Note: the PDK is modified. The flow below ran on IHP SG13G2 with a modified .lib file, in which the cells' delays, pin capacitances and power were randomly rescaled. The results are therefore not those of the original IHP SG13G2. The other PDK files (.lef, .gds, wire RC) are unchanged.

==> src/rtl/jump_redirect_ctrl.sv <==
// ---------------------------------------------------------------------------
// jump_redirect_ctrl
//
// Decode-side jump controller. It consumes the registered JAL/JALR flags from
// the IF/ID jump register, computes the jump target and the link value, and
// issues a PC redirect to fetch through a valid/ready handshake. It also
// drives the IF/ID flush and the fetch stall for the bubble window. A target
// with bit 1 set raises a one-cycle misalignment exception and no redirect
// is issued. Every output is registered.
//
// Ports:
//   clk             rising-edge clock
//   rst_n           asynchronous active-low reset
//   jal_id          JAL flag from the IF/ID jump register
//   jalr_id         JALR flag from the IF/ID jump register (wins over JAL)
//   pc_id           PC of the decode-stage instruction
//   imm_id          sign-extended immediate
//   rs1_data_id     rs1 operand
//   rs1_ready       rs1 operand valid (no outstanding hazard)
//   redirect_valid  redirect request to fetch
//   redirect_pc     jump target, held stable until the handshake
//   redirect_ready  fetch accepts the redirect
//   flush_ir        synchronous clear for the IF/ID registers
//   stall_if        freeze the fetch PC
//   link_we         one-cycle register-file write strobe for rd
//   link_data       pc_id + 4
//   misalign_exc    one-cycle target-misaligned exception pulse
// ---------------------------------------------------------------------------
module jump_redirect_ctrl #(
  parameter int XLEN         = 32,
  parameter int FLUSH_CYCLES = 2
) (
  input  logic            clk,
  input  logic            rst_n,
  input  logic            jal_id,
  input  logic            jalr_id,
  input  logic [XLEN-1:0] pc_id,
  input  logic [XLEN-1:0] imm_id,
  input  logic [XLEN-1:0] rs1_data_id,
  input  logic            rs1_ready,
  output logic            redirect_valid,
  output logic [XLEN-1:0] redirect_pc,
  input  logic            redirect_ready,
  output logic            flush_ir,
  output logic            stall_if,
  output logic            link_we,
  output logic [XLEN-1:0] link_data,
  output logic            misalign_exc
);

  typedef enum logic [1:0] {
    IDLE,
    WAIT_RS1,
    REDIRECT,
    FLUSH
  } state_t;

  state_t          state, state_nxt;
  logic [3:0]      cnt, cnt_nxt;
  logic [XLEN-1:0] held_imm, held_imm_nxt;

  logic            valid_nxt;
  logic [XLEN-1:0] pc_nxt;
  logic            flush_nxt;
  logic            stall_nxt;
  logic            link_we_nxt;
  logic [XLEN-1:0] link_nxt;
  logic            exc_nxt;

  logic [XLEN-1:0] tgt;
  logic            take;

  // Next-state and next-output logic. The state-specific branches only say
  // whether a target was produced this cycle ("take"); the common target
  // check afterwards decides between a redirect and a misalignment exception,
  // so the IDLE and WAIT_RS1 paths behave identically once rs1 is known.
  always_comb begin
    state_nxt    = state;
    cnt_nxt      = cnt;
    held_imm_nxt = held_imm;
    valid_nxt    = 1'b0;
    pc_nxt       = redirect_pc;
    flush_nxt    = 1'b0;
    stall_nxt    = 1'b0;
    link_we_nxt  = 1'b0;
    link_nxt     = link_data;
    exc_nxt      = 1'b0;
    tgt          = '0;
    take         = 1'b0;

    case (state)
      IDLE: begin
        if (jalr_id) begin
          link_nxt = pc_id + XLEN'(4);
          if (rs1_ready) begin
            tgt  = rs1_data_id + imm_id;
            take = 1'b1;
          end else begin
            // Hold the immediate; the decode stage is frozen while we wait.
            held_imm_nxt = imm_id;
            stall_nxt    = 1'b1;
            state_nxt    = WAIT_RS1;
          end
        end else if (jal_id) begin
          link_nxt = pc_id + XLEN'(4);
          tgt      = pc_id + imm_id;
          take     = 1'b1;
        end
      end

      WAIT_RS1: begin
        stall_nxt = 1'b1;
        if (rs1_ready) begin
          tgt  = rs1_data_id + held_imm;
          take = 1'b1;
        end
      end

      REDIRECT: begin
        valid_nxt = 1'b1;
        stall_nxt = 1'b1;
        flush_nxt = 1'b1;
        if (redirect_valid && redirect_ready) begin
          valid_nxt = 1'b0;
          stall_nxt = 1'b0;
          if (FLUSH_CYCLES == 1) begin
            flush_nxt = 1'b0;
            state_nxt = IDLE;
          end else begin
            cnt_nxt   = 4'(FLUSH_CYCLES - 1);
            state_nxt = FLUSH;
          end
        end
      end

      FLUSH: begin
        // Jump flags seen here belong to instructions being flushed.
        cnt_nxt   = cnt - 4'd1;
        flush_nxt = 1'b1;
        if (cnt_nxt == 4'd0) begin
          flush_nxt = 1'b0;
          state_nxt = IDLE;
        end
      end

      default: state_nxt = IDLE;
    endcase

    if (take) begin
      tgt[0] = 1'b0;
      pc_nxt = tgt;
      if (tgt[1]) begin
        exc_nxt   = 1'b1;
        flush_nxt = 1'b1;
        stall_nxt = 1'b0;
        state_nxt = IDLE;
      end else begin
        link_we_nxt = 1'b1;
        valid_nxt   = 1'b1;
        stall_nxt   = 1'b1;
        flush_nxt   = 1'b1;
        state_nxt   = REDIRECT;
      end
    end
  end

  // State, counter, held immediate and all registered outputs. Reset drops
  // any pending redirect and clears every output.
  always_ff @(posedge clk or negedge rst_n) begin
    if (!rst_n) begin
      state          <= IDLE;
      cnt            <= '0;
      held_imm       <= '0;
      redirect_valid <= 1'b0;
      redirect_pc    <= '0;
      flush_ir       <= 1'b0;
      stall_if       <= 1'b0;
      link_we        <= 1'b0;
      link_data      <= '0;
      misalign_exc   <= 1'b0;
    end else begin
      state          <= state_nxt;
      cnt            <= cnt_nxt;
      held_imm       <= held_imm_nxt;
      redirect_valid <= valid_nxt;
      redirect_pc    <= pc_nxt;
      flush_ir       <= flush_nxt;
      stall_if       <= stall_nxt;
      link_we        <= link_we_nxt;
      link_data      <= link_nxt;
      misalign_exc   <= exc_nxt;
    end
  end

endmodule

==> config.mk <==
export PLATFORM = ihp-sg13g2
export DESIGN_NAME = jump_redirect_ctrl
export DESIGN_NICKNAME = d
export VERILOG_FILES = /design/src/rtl/jump_redirect_ctrl.sv
export SDC_FILE = /design/constraint.sdc
export NUM_CORES = 1
export LEC_CHECK = 0
export ABC_CLOCK_PERIOD_IN_PS = 3900
export BUFFER_PORTS_ARGS = -buffer_cell sg13g2_buf_4
export CAP_MARGIN = 20
export CORE_ASPECT_RATIO = 0.9
export CORE_UTILIZATION = 31
export CTS_CLUSTER_DIAMETER = 200
export DETAILED_ROUTE_END_ITERATION = 7
export LIB_FILES = /design/modified/sg13g2_stdcell_typ_1p20V_25C.lib
export PLACE_DENSITY = 0.53
export SLEW_MARGIN = 20
export SYNTH_ARGS = -nofsm -noshare
export SYNTH_HDL_FRONTEND = slang
export SYNTH_SLANG_ARGS = --single-unit
==> constraint.sdc <==
create_clock -name clk -period 3.9 [get_ports clk]
set_input_delay 0.39 -clock clk [delete_from_list [all_inputs] [get_ports clk]]
set_output_delay 0.39 -clock clk [all_outputs]
set_load 0.01 [all_outputs]
==> ihp-sg13g2_excerpts/config.mk <==
# Some lines of ihp-sg13g2/config.mk
# The design's config.mk overrides what is set with ?=.
export DONT_USE_CELLS += \
sg13g2_lgcp_1 \
sg13g2_sighold \
sg13g2_slgcp_1 \
sg13g2_dfrbp_2
export CORE_MARGIN ?= 17.5
export PLACE_DENSITY ?= 0.65
export MIN_ROUTING_LAYER    ?= Metal2
export MAX_ROUTING_LAYER    ?= Metal5
==> ihp-sg13g2_excerpts/tech.lef <==
# Some lines of ihp-sg13g2/lef/sg13g2_tech.lef
LAYER Metal1
  TYPE ROUTING ;
  DIRECTION HORIZONTAL ;
  PITCH 0.42 ;
  WIDTH 0.16 ;
END Metal1
LAYER Metal2
  TYPE ROUTING ;
  DIRECTION VERTICAL ;
  PITCH 0.48 ;
  WIDTH 0.20 ;
END Metal2
LAYER Metal3
  TYPE ROUTING ;
  DIRECTION HORIZONTAL ;
  PITCH 0.42 ;
  WIDTH 0.20 ;
END Metal3
LAYER Metal4
  TYPE ROUTING ;
  DIRECTION VERTICAL ;
  PITCH 0.48 ;
  WIDTH 0.20 ;
END Metal4
LAYER Metal5
  TYPE ROUTING ;
  DIRECTION HORIZONTAL ;
  PITCH 0.42 ;
  WIDTH 0.20 ;
END Metal5
# Some lines of ihp-sg13g2/lef/sg13g2_stdcell.lef
SITE CoreSite
  CLASS CORE ;
  SIZE 0.48 BY 3.78 ;
END CoreSite
==> ihp-sg13g2_excerpts/setRC.tcl <==
# Some lines of ihp-sg13g2/setRC.tcl
# kohm/um and pF/um, for estimates until the routed wires are extracted.
set_layer_rc -layer Metal2 -resistance 2.53519E-03 -capacitance 1.69121E-04
set_layer_rc -layer Metal3 -resistance 1.54329E-03 -capacitance 1.82832E-04
set_layer_rc -layer Metal4 -resistance 6.31424E-04 -capacitance 1.66454E-04
set_layer_rc -layer Metal5 -resistance 6.84051E-04 -capacitance 8.57431E-05
set_wire_rc -signal -resistance 2.07259E-03 -capacitance 1.73072E-04
set_wire_rc -clock -resistance 2.48603E-03 -capacitance 1.44812E-04
==> ihp-sg13g2_excerpts/modified/cells.lib <==
/* Modified .lib (not the original IHP SG13G2 values) */
/* An excerpt, not the whole library; the values are the modified ones that the flow read. It holds,
   for a selection of cell families, the type with the most instances after synthesis (run 1). Some
   cells of the worst setup path after synthesis (run 1) are included. Delay tables are given for
   some arcs of that path, cut to the rows and columns near its slews and loads. Of an arc's
   conditions, only those that set its delay on the path are kept. Further tables are examples, with
   their first few index points only. Everything else is left out. */
/* /design/modified/sg13g2_stdcell_typ_1p20V_25C.lib (modified) */
library (sg13g2_stdcell_typ_1p20V_25C) {
  delay_model : table_lookup;
  capacitive_load_unit (1,pf);
  leakage_power_unit : "1pW";
  time_unit : "1ns";
  voltage_unit : "1V";
  nom_voltage : 1.2;
  power_lut_template (POWER_7x7ds1) {
    variable_1 : input_transition_time;
    variable_2 : total_output_net_capacitance;
  }
  lu_table_template (TIMING_DELAY_7x7ds1) {
    variable_1 : input_net_transition;
    variable_2 : total_output_net_capacitance;
  }
  power_lut_template (passive_POWER_7x1ds1) {
    variable_1 : input_transition_time;
  }
  cell (sg13g2_a21o_1) {
    area : 12.7008;
    pin (X) {
      direction : "output";
      function : "((A1*A2)+B1)";
      timing () {
        related_pin : "B1";
        timing_sense : positive_unate;
        timing_type : combinational;
        when : "(A1 * !A2)";
        cell_fall (TIMING_DELAY_7x7ds1) {
          index_1 ("0.0186, 0.0966");
          index_2 ("0.001, 0.0234, 0.039");
          values ( \
            "0.0775206, 0.133088, 0.164003", \
            "0.105393, 0.16128, 0.192469" \
          );
        }
      }
    }
    pin (A1) {
      direction : "input";
      capacitance : 0.00222842;
    }
    pin (A2) {
      direction : "input";
      capacitance : 0.00230202;
    }
    pin (B1) {
      direction : "input";
      capacitance : 0.00215794;
    }
  }
  cell (sg13g2_a21oi_1) {
    area : 9.072;
    cell_leakage_power : 60.6728;
    pin (Y) {
      direction : "output";
      function : "!((A1*A2)+B1)";
    }
    pin (A1) {
      direction : "input";
      capacitance : 0.00247141;
    }
    pin (A2) {
      direction : "input";
      capacitance : 0.00250058;
    }
    pin (B1) {
      direction : "input";
      capacitance : 0.0023602;
    }
  }
  cell (sg13g2_and2_1) {
    area : 9.072;
    cell_leakage_power : 86.6943;
    pin (X) {
      direction : "output";
      function : "(A*B)";
    }
    pin (A) {
      direction : "input";
      capacitance : 0.0019832;
    }
    pin (B) {
      direction : "input";
      capacitance : 0.00197817;
    }
  }
  cell (sg13g2_and2_2) {
    area : 10.8864;
    pin (X) {
      direction : "output";
      function : "(A*B)";
      timing () {
        related_pin : "B";
        timing_sense : positive_unate;
        timing_type : combinational;
        cell_rise (TIMING_DELAY_7x7ds1) {
          index_1 ("0.0186, 0.0966");
          index_2 ("0.001, 0.0468, 0.078");
          values ( \
            "0.111432, 0.211841, 0.268637", \
            "0.154782, 0.256101, 0.312967" \
          );
        }
      }
    }
    pin (A) {
      direction : "input";
      capacitance : 0.00198014;
    }
    pin (B) {
      direction : "input";
      capacitance : 0.00199151;
    }
  }
  cell (sg13g2_buf_1) {
    area : 7.2576;
    cell_leakage_power : 70.6029;
    pin (X) {
      direction : "output";
      function : "A";
    }
    pin (A) {
      direction : "input";
      capacitance : 0.00201442;
    }
  }
  cell (sg13g2_buf_8) {
    area : 23.5872;
    pin (X) {
      direction : "output";
      function : "A";
      timing () {
        related_pin : "A";
        timing_sense : positive_unate;
        timing_type : combinational;
        cell_rise (TIMING_DELAY_7x7ds1) {
          index_1 ("0.0186, 0.0966");
          index_2 ("0.001, 0.1872");
          values ( \
            "0.0407854, 0.093959", \
            "0.0683853, 0.122417" \
          );
        }
      }
    }
    pin (A) {
      direction : "input";
      capacitance : 0.00762354;
    }
  }
  cell (sg13g2_dfrbpq_1) {
    area : 48.9888;
    cell_leakage_power : 178.681;
    pin (Q) {
      direction : "output";
      function : "IQ";
      timing () {
        related_pin : "CLK";
        timing_sense : non_unate;
        timing_type : rising_edge;
        cell_rise (TIMING_DELAY_7x7ds1) {
          index_1 ("0.0186, 0.0966");
          index_2 ("0.001, 0.0234");
          values ( \
            "0.14537, 0.206047", \
            "0.180311, 0.241523" \
          );
        }
      }
    }
    pin (CLK) {
      direction : "input";
      capacitance : 0.00221574;
      internal_power () {
        rise_power (passive_POWER_7x1ds1) {
          index_1 ("0.0186, 0.0966, 0.174");
          values ( \
            "0.00784323, 0.00756895, 0.0075877" \
          );
        }
      }
    }
    pin (D) {
      direction : "input";
      capacitance : 0.0011357;
    }
    pin (RESET_B) {
      direction : "input";
      capacitance : 0.00406933;
    }
    ff (IQ,IQN) {
      clear : "RESET_B'";
      clocked_on : "CLK";
      next_state : "D";
    }
  }
  cell (sg13g2_inv_1) {
    area : 5.4432;
    cell_leakage_power : 47.8824;
    pin (Y) {
      direction : "output";
      function : "!(A)";
      timing () {
        related_pin : "A";
        timing_sense : negative_unate;
        timing_type : combinational;
        cell_rise (TIMING_DELAY_7x7ds1) {
          index_1 ("0.0186, 0.0966");
          index_2 ("0.001, 0.0234");
          values ( \
            "0.0236494, 0.0976314", \
            "0.0458084, 0.146486" \
          );
        }
      }
    }
    pin (A) {
      direction : "input";
      capacitance : 0.00209324;
    }
  }
  cell (sg13g2_mux2_1) {
    area : 18.144;
    cell_leakage_power : 118.243;
    pin (X) {
      direction : "output";
      function : "(!S*A0)+(S*A1)";
      timing () {
        related_pin : "S";
        timing_sense : positive_unate;
        timing_type : combinational;
        when : "(!A0 * A1)";
        cell_fall (TIMING_DELAY_7x7ds1) {
          index_1 ("0.0966, 0.174");
          index_2 ("0.001, 0.0234");
          values ( \
            "0.130397, 0.192531", \
            "0.151047, 0.214445" \
          );
        }
      }
    }
    pin (A0) {
      direction : "input";
      capacitance : 0.00266933;
    }
    pin (A1) {
      direction : "input";
      capacitance : 0.00276923;
    }
    pin (S) {
      direction : "input";
      capacitance : 0.0048483;
    }
  }
  cell (sg13g2_nand2_1) {
    area : 7.2576;
    cell_leakage_power : 46.31;
    pin (Y) {
      direction : "output";
      function : "!(A*B)";
    }
    pin (A) {
      direction : "input";
      capacitance : 0.00213559;
    }
    pin (B) {
      direction : "input";
      capacitance : 0.00220381;
    }
  }
  cell (sg13g2_nand4_1) {
    area : 10.8864;
    pin (Y) {
      direction : "output";
      function : "!(A*B*C*D)";
      timing () {
        related_pin : "D";
        timing_sense : negative_unate;
        timing_type : combinational;
        cell_fall (TIMING_DELAY_7x7ds1) {
          index_1 ("0.0186, 0.0966");
          index_2 ("0.001, 0.0234, 0.039");
          values ( \
            "0.0738311, 0.232192, 0.341261", \
            "0.0968267, 0.258087, 0.367477" \
          );
        }
      }
    }
    pin (A) {
      direction : "input";
      capacitance : 0.00212456;
    }
    pin (B) {
      direction : "input";
      capacitance : 0.00222765;
    }
    pin (C) {
      direction : "input";
      capacitance : 0.00224151;
    }
    pin (D) {
      direction : "input";
      capacitance : 0.00221951;
    }
  }
  cell (sg13g2_nor2_1) {
    area : 7.2576;
    cell_leakage_power : 32.3402;
    pin (Y) {
      direction : "output";
      function : "!(A+B)";
    }
    pin (A) {
      direction : "input";
      capacitance : 0.00228051;
    }
    pin (B) {
      direction : "input";
      capacitance : 0.00218929;
    }
  }
  cell (sg13g2_nor2_2) {
    area : 10.8864;
    pin (Y) {
      direction : "output";
      function : "!(A+B)";
      timing () {
        related_pin : "B";
        timing_sense : negative_unate;
        timing_type : combinational;
        cell_rise (TIMING_DELAY_7x7ds1) {
          index_1 ("0.0186, 0.0966, 0.174");
          index_2 ("0.001, 0.0234");
          values ( \
            "0.0400686, 0.128119", \
            "0.0665445, 0.171882", \
            "0.0801683, 0.208481" \
          );
        }
      }
    }
    pin (A) {
      direction : "input";
      capacitance : 0.00435249;
    }
    pin (B) {
      direction : "input";
      capacitance : 0.00420324;
    }
  }
  cell (sg13g2_o21ai_1) {
    area : 9.072;
    cell_leakage_power : 81.0496;
    pin (Y) {
      direction : "output";
      function : "!((A1+A2)*B1)";
      timing () {
        related_pin : "A1";
        timing_sense : negative_unate;
        timing_type : combinational;
        cell_rise (TIMING_DELAY_7x7ds1) {
          index_1 ("0.0186, 0.0966, 0.174");
          index_2 ("0.001, 0.0234, 0.039");
          values ( \
            "0.0802098, 0.268352, 0.397181", \
            "0.114418, 0.307238, 0.436406", \
            "0.136661, 0.340518, 0.470159" \
          );
        }
      }
      internal_power () {
        related_pin : "B1";
        rise_power (POWER_7x7ds1) {
          index_1 ("0.0186, 0.0966");
          index_2 ("0.001, 0.0234, 0.039");
          values ( \
            "0.00144996, 0.00188966, 0.00188313", \
            "0.00131865, 0.00168758, 0.00172094" \
          );
        }
      }
    }
    pin (A1) {
      direction : "input";
      capacitance : 0.00286582;
    }
    pin (A2) {
      direction : "input";
      capacitance : 0.00283951;
    }
    pin (B1) {
      direction : "input";
      capacitance : 0.00272819;
    }
  }
  cell (sg13g2_or2_1) {
    area : 9.072;
    cell_leakage_power : 48.2559;
    pin (X) {
      direction : "output";
      function : "(A+B)";
      timing () {
        related_pin : "A";
        timing_sense : positive_unate;
        timing_type : combinational;
        cell_rise (TIMING_DELAY_7x7ds1) {
          index_1 ("0.0186, 0.0966, 0.174");
          index_2 ("0.001, 0.0234");
          values ( \
            "0.0721494, 0.156596", \
            "0.119719, 0.204836", \
            "0.150396, 0.236626" \
          );
        }
      }
    }
    pin (A) {
      direction : "input";
      capacitance : 0.00212313;
    }
    pin (B) {
      direction : "input";
      capacitance : 0.00197552;
    }
  }
  cell (sg13g2_tielo) {
    area : 7.2576;
    cell_leakage_power : 44.543;
    pin (L_LO) {
      direction : "output";
      function : "0";
    }
  }
  cell (sg13g2_xnor2_1) {
    area : 14.5152;
    cell_leakage_power : 103.227;
    pin (Y) {
      direction : "output";
      function : "!(A^B)";
      timing () {
        related_pin : "A";
        timing_sense : non_unate;
        timing_type : combinational;
        cell_rise (TIMING_DELAY_7x7ds1) {
          index_1 ("0.0186, 0.0966");
          index_2 ("0.001, 0.0234");
          values ( \
            "0.069627, 0.238611", \
            "0.10488, 0.279786" \
          );
        }
      }
      internal_power () {
        related_pin : "B";
        rise_power (POWER_7x7ds1) {
          index_1 ("0.0186, 0.0966");
          index_2 ("0.001, 0.0234, 0.039");
          values ( \
            "0.00501144, 0.00499061, 0.00487691", \
            "0.00479901, 0.00489833, 0.00487419" \
          );
        }
      }
    }
    pin (A) {
      direction : "input";
      capacitance : 0.004385;
    }
    pin (B) {
      direction : "input";
      capacitance : 0.00396888;
    }
  }
}
# results with the modified .lib
# Cells and area after synthesis (run 1), for the excerpt's cell types
# synth_cells_by_type
lib_cell,n,total_area_um2
o21ai_1,154,1397.1
buf_1,144,1045.1
xnor2_1,137,1988.6
nand2_1,133,965.3
dfrbpq_1,106,5192.8
nor2_1,90,653.2
a21oi_1,83,753.0
inv_1,62,337.5
and2_1,33,299.4
a21o_1,31,393.7
mux2_1,30,544.3
or2_1,18,163.3
nand4_1,14,152.4
and2_2,3,32.7
buf_8,2,47.2
nor2_2,1,10.9
tielo,1,7.3
other types (16),328,3709.5
total,1370,17693.0

# Cell delays on the worst setup path before layout (run 1)
# OpenSTA, ideal clock, no wires.
# synth_launch
kind,input port to flip-flop
port_arrival_ns,0.3900
# synth_arcs
lib_cell,arc,edge_in_out,input_slew_ns,load_cap_pF,arc_delay_ns
buf_8,A->X,rise->rise,0.0000,0.0227,0.0404
and4_1,B->X,rise->rise,0.0175,0.0083,0.1990
and3_1,C->X,rise->rise,0.0760,0.0024,0.1664
buf_2,A->X,rise->rise,0.0396,0.0104,0.0589
and4_1,B->X,rise->rise,0.0249,0.0024,0.1742
buf_2,A->X,rise->rise,0.0474,0.0106,0.0618
and4_1,D->X,rise->rise,0.0253,0.0060,0.2072
and2_2,B->X,rise->rise,0.0651,0.0060,0.1484
and2_2,B->X,rise->rise,0.0423,0.0083,0.1406
and3_2,C->X,rise->rise,0.0479,0.0086,0.1948
nand3_1,C->Y,rise->fall,0.0576,0.0080,0.1010
nor2_2,B->Y,fall->rise,0.0821,0.0060,0.0845
and2_2,B->X,rise->rise,0.0698,0.0083,0.1560
and3_1,C->X,rise->rise,0.0475,0.0060,0.1685
and2_1,B->X,rise->rise,0.0570,0.0024,0.1165
buf_2,A->X,rise->rise,0.0326,0.0109,0.0569
nand4_1,D->Y,rise->fall,0.0253,0.0096,0.1368
mux2_1,S->X,fall->fall,0.1290,0.0021,0.1421
a21o_1,B1->X,fall->fall,0.0310,0.0011,0.0823
# synth_path_end
t_arrival_ns,2.8262
required_ns,3.7907
path_slack_ns,0.9645

# results with the modified .lib
==> results.sh, run 1 <==
export IMPL_r2r_start="held_imm[7]"
export IMPL_setup_tns_ns=0
export IMPL_first_iter_violations=404
export IMPL_clockPowerShare_pct=19.1
export IMPL_syn2layout_area_growth_pct=15.7
export IMPL_cts_tree="done"
export IMPL_layout_nets=1601
export IMPL_dr_wl_metal4_um=977
export IMPL_crit_fanout=5
export IMPL_seq_power_share_pct=41.5
export IMPL_whs_ns=0.263
export IMPL_antenna_found_initial=0
export IMPL_fmax_ghz=0.312
export IMPL_cp_num_buf_inv=1
export IMPL_wirelength_um=44400
export IMPL_status="finished, violations left"
export IMPL_crit_path_start="pc_id[5]"
export IMPL_grt_pass1_vias=9605
export IMPL_synth_cells=1370
export IMPL_fanout_violations=1
export IMPL_worstMarginPinSlew_ns=0.380
export IMPL_rows=59
export IMPL_cts_setup_buffers=0
export IMPL_power_density_nw_per_um2=212
export IMPL_slew_headroom_pct=84.9
export IMPL_cp_slowest_cell="and4_1"
export IMPL_io_pins=171
export IMPL_grt_overflow_total=0
export IMPL_die_y_um=262
export IMPL_p_leak_uw=1.73
export IMPL_path_class="input pin to flip-flop"
export IMPL_holdBufCountCts=0
export IMPL_wl_metal3_um=22000
export IMPL_wl_per_cell_um=29.5
export IMPL_die_w_um=287
export IMPL_fin_ws_ns=0.692
export IMPL_cts_sinks=106
export IMPL_crit_family="simple AND/OR/NAND/NOR gates"
export IMPL_finalCritPeriodShare_pct=82.2
export IMPL_drive_above_1_share_pct=13.2
export IMPL_dieArea_um2=75100
export IMPL_num_fill_cells=3696
export IMPL_drc_errors=0
export IMPL_power_share_combinational_pct=39.4
export IMPL_port_buffers=169
export IMPL_grt_max_degree=17
export IMPL_crit_reg2reg_capture="redirect_pc[30]"
export IMPL_grt_setup_unrepaired="false"
export IMPL_viasPerCell=6.24
export IMPL_cts_resized=0
export IMPL_drv_slew=0
export IMPL_start_kind="input pin"
export IMPL_vias=9375
export IMPL_synth_seq_cells=106
export IMPL_synth_seq_area_share_pct=29.3
export IMPL_finalSetupViolCount=0
export IMPL_coreArea_um2=56100
export IMPL_initial_utilization_pct=31.5
export IMPL_p_int_uw=2810
export IMPL_violations="fanout limit"
export IMPL_dp_hpwl_um=36900
export IMPL_maxCapViolations=0
export IMPL_path_clk_slew_ns=0.02
export IMPL_grt_use_total_pct=7.73
export IMPL_cts_buffers=17
export IMPL_arrival_ns=3.30
export IMPL_end_kind="flip-flop"
export IMPL_ys_types=33
export IMPL_swShare_pct=35.3
export IMPL_fin_crit_ns=3.21
export IMPL_required_ns=4.00
export IMPL_netSwitchingPower_uw=1530
export IMPL_diodes=0
export IMPL_metal2_length_um=21400
export IMPL_hold_viol_final=0
export IMPL_place_ws_ns=0.404
export IMPL_root_buffer="buf_8"
export IMPL_r2r_slack_ns=1.21
export IMPL_syn_num_nets=1472
export IMPL_min_path_type="flip-flop to flip-flop"
export IMPL_taps=0
export IMPL_irDropWorstVdd_mv=3.89
export IMPL_htree_levels=4
export IMPL_r2r_cells=15
export IMPL_ys_warn_count=1
export IMPL_clock_path_buffers=2
export IMPL_drtPass1Iterations=4
export IMPL_path_cells="buf_4 > and4_1 > and3_1 > and4_1 > and4_1 > and2_2 > and2_2 > and3_2 > nand3_1 > nor2_2 > and2_2 > and3_1 > and2_1 > nand4_1 > mux2_1 > a21o_1"
export IMPL_grt_pass1_wl_um=67600
export IMPL_fin_util_pct=36.5
export IMPL_synth_area_um2=17700
export IMPL_path_depth=16
export IMPL_crit_end="link_data[30]"
export IMPL_avgSynthCellArea_um2=12.9
export IMPL_gp_congestion=0.516
export IMPL_antenna_left=0
export IMPL_fin_skew_ns=0.00411
export IMPL_clock_latency_ns=0.20
export IMPL_max_stage_delay_ns=0.31
-- tightest hold or removal path, stage by stage, from the launching register on --
cell and delay, ns:
dfrbpq_1 0.16, nand2_1 0.03, o21ai_1 0.04
-- sequential cells by signal (all words and copies together) (netlist names) --
register and cells:
redirect_pc 31, held_imm 32, misalign_exc 1, stall_if 1, flush_ir 1, link_we 1, link_data 32, state 2
redirect_valid 1, cnt 4
-- stage by stage --
step	area, um^2	power [uW]	instances
6_report	20500	4340	1503
5_1_grt	20500	4710	1503
4_1_cts	20500	4410	1503
3_5_place_dp	19700	3550	1480
3_3_place_gp	19700	3520	1480
2_1_floorplan	17700	2780	1370
-- placed cells by master, fill, tap and decap left out, types with 31 or more instances in the layout --
cell type,Yosys,layout
buf_4,0,169
nand2_1,133,133
buf_1,144,96
and2_1,33,33
a21o_1,31,31
xnor2_1,137,137
xor2_1,63,63
a21oi_1,83,83
dfrbpq_1,106,106
a22oi_1,74,74
nand3_1,44,44
inv_1,62,62
o21ai_1,154,154
nor2_1,90,90
nor3_1,35,35
-- synth_stat cells (all sizes together) --
cell	instances	area, um^2
a22oi	74	803
and2	36	332
nor2	91	664
mux2	30	544
o21ai	154	1400
a21oi	83	753
or3	3	38.1
or2	18	163
nand4	14	152
or4	2	29.0
nor4	10	109
nand2b	25	227
nand2	133	965
xnor2	137	1990
dfrbpq	106	5190
and4	4	58.1
tielo	1	7.26
nand3	44	399
a221oi	21	305
nor3	36	334
a21o	31	394
inv	62	337
nor2b	16	145
buf	155	1170
and3	17	216
nand3b	4	50.8
xor2	63	914
-- cell type report --
type / instances / area [um^2] / share of cell area, %
clock buffers: 23 / 804 / 3.93
inverters: 62 / 337 / 1.65
multi-input cells: 1046 / 11000 / 53.6
flip-flops and latches: 106 / 5190 / 25.4
tie cells: 1 / 7.26 / 0.0354
repair buffers: 265 / 3150 / 15.4
-- worst min-delay path by stage --
| stage | endpoint | from | cells past startpoint |
|---|---|---|---|
| floorplan | held_imm[6] | held_imm[6] | 2 |
| global placement | link_data[14] | link_data[14] | 2 |
| detailed placement | link_data[4] | link_data[4] | 2 |
| CTS | link_data[4] | link_data[4] | 2 |
| global route | link_data[2] | link_data[2] | 2 |
| finish | link_data[2] | link_data[2] | 2 |
-- logic make-up after synthesis --
| logic type | share of synthesized area [%] |
|---|---|
| other | 0.0410 |
| DFF | 29.3 |
| and+or+nand+nor | 21.9 |
| AOI/OAI and AO/OA | 20.6 |
| xor gates and xnor gates | 16.4 |
| buffers and inverters | 8.54 |
| muxes | 3.08 |
-- power groups by stage --
stage / registers [uW] / clock network [uW] / logic (uW)
finish: 1800 / 831 / 1710
global placement: 1810 / 0 / 1710
global route: 1860 / 895 / 1960
detailed placement: 1810 / 0 / 1730
CTS: 1810 / 853 / 1740
floorplan: 1740 / 0 / 1040
-- layer usage --
metal   vias to the layer above  part of all wire (%)  GRT usage [%]
Metal2                     4249                    48           16.8
Metal5                        -                     0              0
Metal4                        0                   2.2          0.146
Metal3                      154                    50           14.1
Metal1                     4972                     -              -
(Power assumes the default switching activity.)
==> run 2, diff against run 1 <==
--- a/config.mk
+++ b/config.mk
@@ -5,7 +5,7 @@
 export SDC_FILE = /design/constraint.sdc
 export NUM_CORES = 1
 export LEC_CHECK = 0
-export ABC_CLOCK_PERIOD_IN_PS = 3900
+export ABC_CLOCK_PERIOD_IN_PS = 2600
 export BUFFER_PORTS_ARGS = -buffer_cell sg13g2_buf_4
 export CAP_MARGIN = 20
 export CORE_ASPECT_RATIO = 0.9
@@ -13,7 +13,7 @@
 export CTS_CLUSTER_DIAMETER = 200
 export DETAILED_ROUTE_END_ITERATION = 7
 export LIB_FILES = /design/modified/sg13g2_stdcell_typ_1p20V_25C.lib
-export PLACE_DENSITY = 0.53
+export PLACE_DENSITY = 0.55
 export SLEW_MARGIN = 20
 export SYNTH_ARGS = -nofsm -noshare
 export SYNTH_HDL_FRONTEND = slang
==> constraint.sdc (replaced) <==
create_clock -name clk -period 2.6 [get_ports clk]
set_input_delay 0.26 -clock clk [delete_from_list [all_inputs] [get_ports clk]]
set_output_delay 0.26 -clock clk [all_outputs]
set_load 0.01 [all_outputs]
# results with the modified .lib
==> run 2 against run 1 <==
  * The run ends with fanout limit, setup timing unresolved
  * Total power up 53%
  * Combinational power is 58% higher
  * Clock-buffer cell count is the same
  * First-iteration DRC count increased by 18%
  * Register-to-register slack worse by 1.0 ns
  * Non-clock buffer count rose by 143
  * Worst hold slack got worse by 0.039 ns
  * Critical path depth is 4 higher
  * Clock skew barely moved
  * Setup slack got worse by 0.76 ns
  * Critical path type unchanged
  * Critical endpoint unchanged
==> results.sh, run 2 (synthesis results as in run 1) <==
export IMPL_path_clk_slew_ns=0.02
export IMPL_start_kind="input pin"
export IMPL_arrival_ns=2.76
export IMPL_gp_congestion=0.524
export IMPL_root_buffer="buf_8"
export IMPL_first_iter_violations=477
export IMPL_multi_input_area_um2=11100
export IMPL_worstMarginPinSlew_ns=0.491
export IMPL_fin_crit_ns=2.67
export IMPL_grt_max_degree=17
export IMPL_die_w_um=287
export IMPL_grt_pass1_vias=10200
export IMPL_antenna_found_initial=0
export IMPL_setup_tns_ns=-0.263
export IMPL_power_density_nw_per_um2=305
export IMPL_clock_path_buffers=2
export IMPL_antenna_left=0
export IMPL_cp_slowest_cell="and3_2"
export IMPL_maxCapViolations=0
export IMPL_fin_cells=1646
export IMPL_final_common_cell="buf_1"
export IMPL_max_stage_delay_ns=0.23
export IMPL_crit_fanout=3
export IMPL_vias=9924
export IMPL_htree_levels=4
export IMPL_port_buffers=169
export IMPL_wirelength_um=45000
export IMPL_required_ns=2.69
export IMPL_wl_per_cell_um=27.3
export IMPL_hold_viol_final=0
export IMPL_syn2layout_area_growth_pct=23.1
export IMPL_cts_sinks=106
export IMPL_cts_buffers=17
export IMPL_end_kind="flip-flop"
export IMPL_grt_setup_unrepaired="true"
export IMPL_initial_utilization_pct=31.5
export IMPL_place_ws_ns=-0.372
export IMPL_violations="fanout limit, setup timing"
export IMPL_drv_slew=0
export IMPL_path_class="input pin to flip-flop"
export IMPL_layout_nets=1744
export IMPL_use_metal2_pct=17.3
export IMPL_drtPass1Iterations=5
export IMPL_grt_metal4_usage_pct=0
export IMPL_fin_skew_ns=0.00385
export IMPL_drc_errors=0
export IMPL_cts_tree="done"
export IMPL_viasPerCell=6.03
export IMPL_whs_ns=0.224
export IMPL_power_uw=6650
export IMPL_coreArea_um2=56100
export IMPL_io_pins=171
export IMPL_fanout_violations=1
export IMPL_top_usage_layer="Metal2"
export IMPL_cp_common_cell="and2_2"
export IMPL_cp_num_buf_inv=5
export IMPL_dieArea_um2=75100
export IMPL_p_leak_uw=1.67
export IMPL_ff_latch_area_um2=5200
export IMPL_reg_top3="held_imm x32, link_data x32, redirect_pc x31"
export IMPL_taps=0
export IMPL_crit_family="simple AND/OR/NAND/NOR gates"
export IMPL_clock_latency_ns=0.20
export IMPL_slew_headroom_pct=80.4
export IMPL_grt_pass1_wl_um=68200
export IMPL_grt_overflow_total=0
export IMPL_grt_use_total_pct=7.73
export IMPL_rows=59
export IMPL_dp_hpwl_um=36500
export IMPL_drive_above_1_share_pct=15.2
export IMPL_finalSetupViolCount=6
export IMPL_irDropWorstVdd_mv=3.69
export IMPL_status="finished, violations left"
export IMPL_die_y_um=262
export IMPL_min_path_type="input pin to asynchronous set/reset pin"
export IMPL_layout_common_cells="212 x buf_1, 167 x buf_4, 154 x o21ai_1"
export IMPL_path_cells="buf_16 > and4_1 > and3_2 > and4_1 > buf_2 > and4_1 > buf_2 > and2_2 > and2_2 > and3_2 > nand3_1 > buf_1 > nor2_2 > and2_2 > and3_2 > and2_2 > nand4_1 > buf_2 > mux2_1 > a21o_1"
export IMPL_fmax_ghz=0.375
export IMPL_diodes=0
export IMPL_num_fill_cells=3648
export IMPL_finalCritPeriodShare_pct=103
export IMPL_place_inst=1574
export IMPL_grtUsagemetal3_pct=13.8
export IMPL_fin_ws_ns=-0.0662
run 2: cell count changes in the layout (fill, tap and decap cells not counted), sizes merged:
cell / delta
buf: +143
run 2: final cells by class:
class,instances,share of cell area [%]
Tie cell,1,0.0333
Multi-Input combinational cell,1046,50.9
Timing Repair Buffer,408,19.9
Sequential cell,106,23.9
Clock buffer,23,3.69
Inverter,62,1.55
run 2: repair_timing:
action	CTS	global route
gates resized for setup	6	36
setup buffers	22	32
hold buffers	0	0
endpoints found under the hold margin	0	0
pin swaps	14	54
endpoints found under the setup margin	5	11
run 2: power breakdown:
group          internal, uW  switching (uW)  total, uW
sequential             2340             377       2710
clock                   757             482       1240
combinational          1220            1480       2700
total                  4310            2340       6650
run 2: per-layer routing:
layer,vias up,routed length [um]
Metal3,151,21600
Metal2,4510,22700
Metal5,-,0
Metal1,5263,-
Metal4,0,690
run 2: final timing paths:
| check | start | endpoint | slack, ns | cells after the start |
|---|---|---|---|---|
| min in group clk | pc_id[1] | link_data[1] | 0.23 | 2 |
| max | pc_id[2] | link_data[30] | -0.07 | 20 |
| min reg2reg | link_data[13] | link_data[13] | 0.26 | 2 |
| max reg2reg | held_imm[7] | redirect_pc[29] | 0.20 | 18 |
| max in group asynchronous | rst_n | link_data[8] | 1.64 | 5 |
| min | rst_n | link_data[24] | 0.22 | 1 |
run 2: worst reg2reg max path, stage by stage (launching register included):
cell,delay (ns)
dfrbpq_2,0.19
and3_1,0.18
a21oi_2,0.04
and3_2,0.13
a221oi_1,0.13
buf_2,0.08
and3_1,0.17
buf_2,0.07
o21ai_1,0.07
a221oi_1,0.19
a221oi_1,0.11
o21ai_1,0.17
and2_1,0.17
a221oi_1,0.08
buf_2,0.08
or2_1,0.16
xnor2_1,0.13
a22oi_1,0.08
o21ai_1,0.06
run 2: stage by stage:
stage,utilization (%),instance area (um^2)
floorplan,-,17700
CTS,38.2,21400
detailed placement,36.4,20400
global placement,36.4,20400
global route,38.8,21800
finish,38.8,21800
==> run 3, diff against run 2 <==
--- a/config.mk
+++ b/config.mk
@@ -10,6 +10,7 @@
 export CAP_MARGIN = 20
 export CORE_ASPECT_RATIO = 0.9
 export CORE_UTILIZATION = 31
+export CTS_BUF_LIST = sg13g2_buf_16
 export CTS_CLUSTER_DIAMETER = 200
 export DETAILED_ROUTE_END_ITERATION = 7
 export LIB_FILES = /design/modified/sg13g2_stdcell_typ_1p20V_25C.lib
# results with the modified .lib
==> run 3 against run 2 <==
  * The run still ends with fanout limit, setup timing unresolved
  * Global-route usage about the same
  * Via count about the same
  * Non-clock buffer count decreased by 4
  * Cell count decreased by 0.24%
  * Combinational power about the same
  * Fmax decreased by 2.2%
  * Clock-buffer cell count decreased by 6
  * Sequential cell count unchanged
  * Worst hold slack improved by 0.040 ns
  * Sequential share of layout area about the same
  * Largest cell class unchanged
==> results.sh, run 3 (synthesis results as in run 1) <==
export IMPL_status="finished, violations left"
export IMPL_violations="fanout limit, setup timing"
export IMPL_syn2layout_area_growth_pct=23.3
export IMPL_min_path_type="flip-flop to flip-flop"
export IMPL_metal2_length_um=22400
export IMPL_diodes=0
export IMPL_reg_top3="held_imm x32, link_data x32, redirect_pc x31"
export IMPL_initial_utilization_pct=31.5
export IMPL_drc_errors=0
export IMPL_port_buffers=169
export IMPL_p_leak_uw=1.67
export IMPL_clock_latency_ns=0.15
export IMPL_irDropWorstVdd_mv=6.05
export IMPL_fmax_ghz=0.367
export IMPL_antenna_found_initial=0
export IMPL_fin_util_pct=38.9
export IMPL_first_iter_violations=460
export IMPL_wl_per_cell_um=27.4
export IMPL_coreArea_um2=56100
export IMPL_fin_skew_ns=0.00370
export IMPL_root_buffer="buf_16"
export IMPL_dpl_instance_area_um2=20400
export IMPL_clock_path_buffers=2
export IMPL_grt_pass1_wl_um=68200
export IMPL_die_w_um=287
export IMPL_final_common_cell="buf_1"
export IMPL_grt_use_total_pct=7.73
export IMPL_wl_metal3_um=21700
export IMPL_rows=59
export IMPL_grt_setup_unrepaired="true"
export IMPL_drive_above_1_share_pct=15.3
export IMPL_grt_overflow_total=0
export IMPL_fanout_violations=1
export IMPL_required_ns=2.64
export IMPL_cts_sinks=106
export IMPL_layout_common_cells="206 x buf_1, 168 x buf_4, 154 x o21ai_1"
export IMPL_dieArea_um2=75100
export IMPL_final_area_um2=21800
export IMPL_taps=0
export IMPL_path_class="input pin to flip-flop"
export IMPL_fin_crit_ns=2.73
export IMPL_cts_buffers=17
export IMPL_htree_levels=4
export IMPL_vias=9922
export IMPL_io_pins=171
export IMPL_path_clk_slew_ns=0.02
export IMPL_fin_ws_ns=-0.125
export IMPL_grt_max_degree=17
export IMPL_wirelength_um=45000
export IMPL_worstMarginPinSlew_ns=0.477
export IMPL_die_y_um=262
export IMPL_dr_wl_metal4_um=870
export IMPL_layout_nets=1740
export IMPL_antenna_left=0
export IMPL_finalSetupViolCount=6
export IMPL_cts_tree="done"
export IMPL_slew_headroom_pct=81.0
export IMPL_gp_congestion=0.524
export IMPL_power_density_nw_per_um2=305
export IMPL_drtPass1Iterations=5
export IMPL_end_kind="flip-flop"
export IMPL_drv_slew=0
export IMPL_viasPerCell=6.04
export IMPL_holdBufCountCts=0
export IMPL_crit_fanout=3
export IMPL_arrival_ns=2.76
export IMPL_finalCritPeriodShare_pct=105
export IMPL_maxCapViolations=0
export IMPL_dp_hpwl_um=36500
export IMPL_start_kind="input pin"
export IMPL_grt_pass1_vias=10200
export IMPL_hold_viol_final=0
-- run 3: changes by cell type in the layout (fill, tap and decap cells not counted), sizes merged --
cell,previous run,this run
inv,62,68
buf,431,421
-- run 3: per-stage QoR --
| stage | setup TNS [ns] | power (uW) | hold WS (ns) | instances | setup WS (ns) |
|---|---|---|---|---|---|
| after floorplan | -0.277 | 4170 | 0.249 | 1370 | -0.0983 |
| after global placement | -1.94 | 5320 | 0.257 | 1574 | -0.351 |
| after detailed placement | -2.17 | 5370 | 0.262 | 1574 | -0.372 |
| after global routing | -1.70 | 7180 | 0.258 | 1642 | -0.254 |
| final | -0.612 | 6650 | 0.264 | 1642 | -0.125 |
| after CTS | -0.766 | 6660 | 0.247 | 1618 | -0.161 |
-- run 3: final timing paths --
path,cells past startpoint,to,slack [ns],from
max in group asynchronous,5,link_data[8],1.59,rst_n
min in group asynchronous,1,link_data[24],0.28,rst_n
hold / removal,2,link_data[3],0.26,link_data[3]
setup reg to reg,18,redirect_pc[29],0.21,held_imm[10]
setup / recovery,20,link_data[30],-0.13,pc_id[2]
hold reg to reg,2,link_data[3],0.26,link_data[3]
-- run 3: per-layer routing --
metal   track usage, %  up-vias  part of all wire (%)
Metal3            13.8      151                    48
Metal2            17.3     4524                    50
Metal5               0        -                     0
Metal1               -     5247                     -
Metal4               0        0                   1.9
-- run 3: what timing repair did --
item,4_1_cts,5_1_grt
pin swaps,14,66
gates resized for setup,6,45
setup endpoints to repair,5,12
setup buffers,22,32
-- run 3: worst max-delay path, cell delays in order --
cell,delay (ns)
buf_16,0.04
and4_1,0.21
and3_2,0.23
and4_1,0.19
buf_2,0.06
and4_1,0.16
buf_2,0.08
and2_2,0.13
and2_2,0.14
and3_2,0.18
nand3_1,0.08
buf_1,0.06
nor2_2,0.07
and2_2,0.16
and3_2,0.21
and2_2,0.16
nand4_1,0.08
buf_2,0.08
mux2_1,0.11
a21o_1,0.09
-- run 3: final cells by class --
cell class | instances | area [um^2]
fillers | 3642 | 34300
multi-input cells | 1046 | 11100
flip-flops and latches | 106 | 5200
repair buffers | 404 | 4350
clock buffers | 17 | 771
inverters | 62 | 339
clock inverters | 6 | 32.7
tie cells | 1 | 7.26
-- run 3: where the power goes --
part | total (uW) | internal, uW | switching [uW]
clock | 1240 | 757 | 485
combinational | 2700 | 1210 | 1480
sequential | 2710 | 2340 | 375
total | 6650 | 4310 | 2340
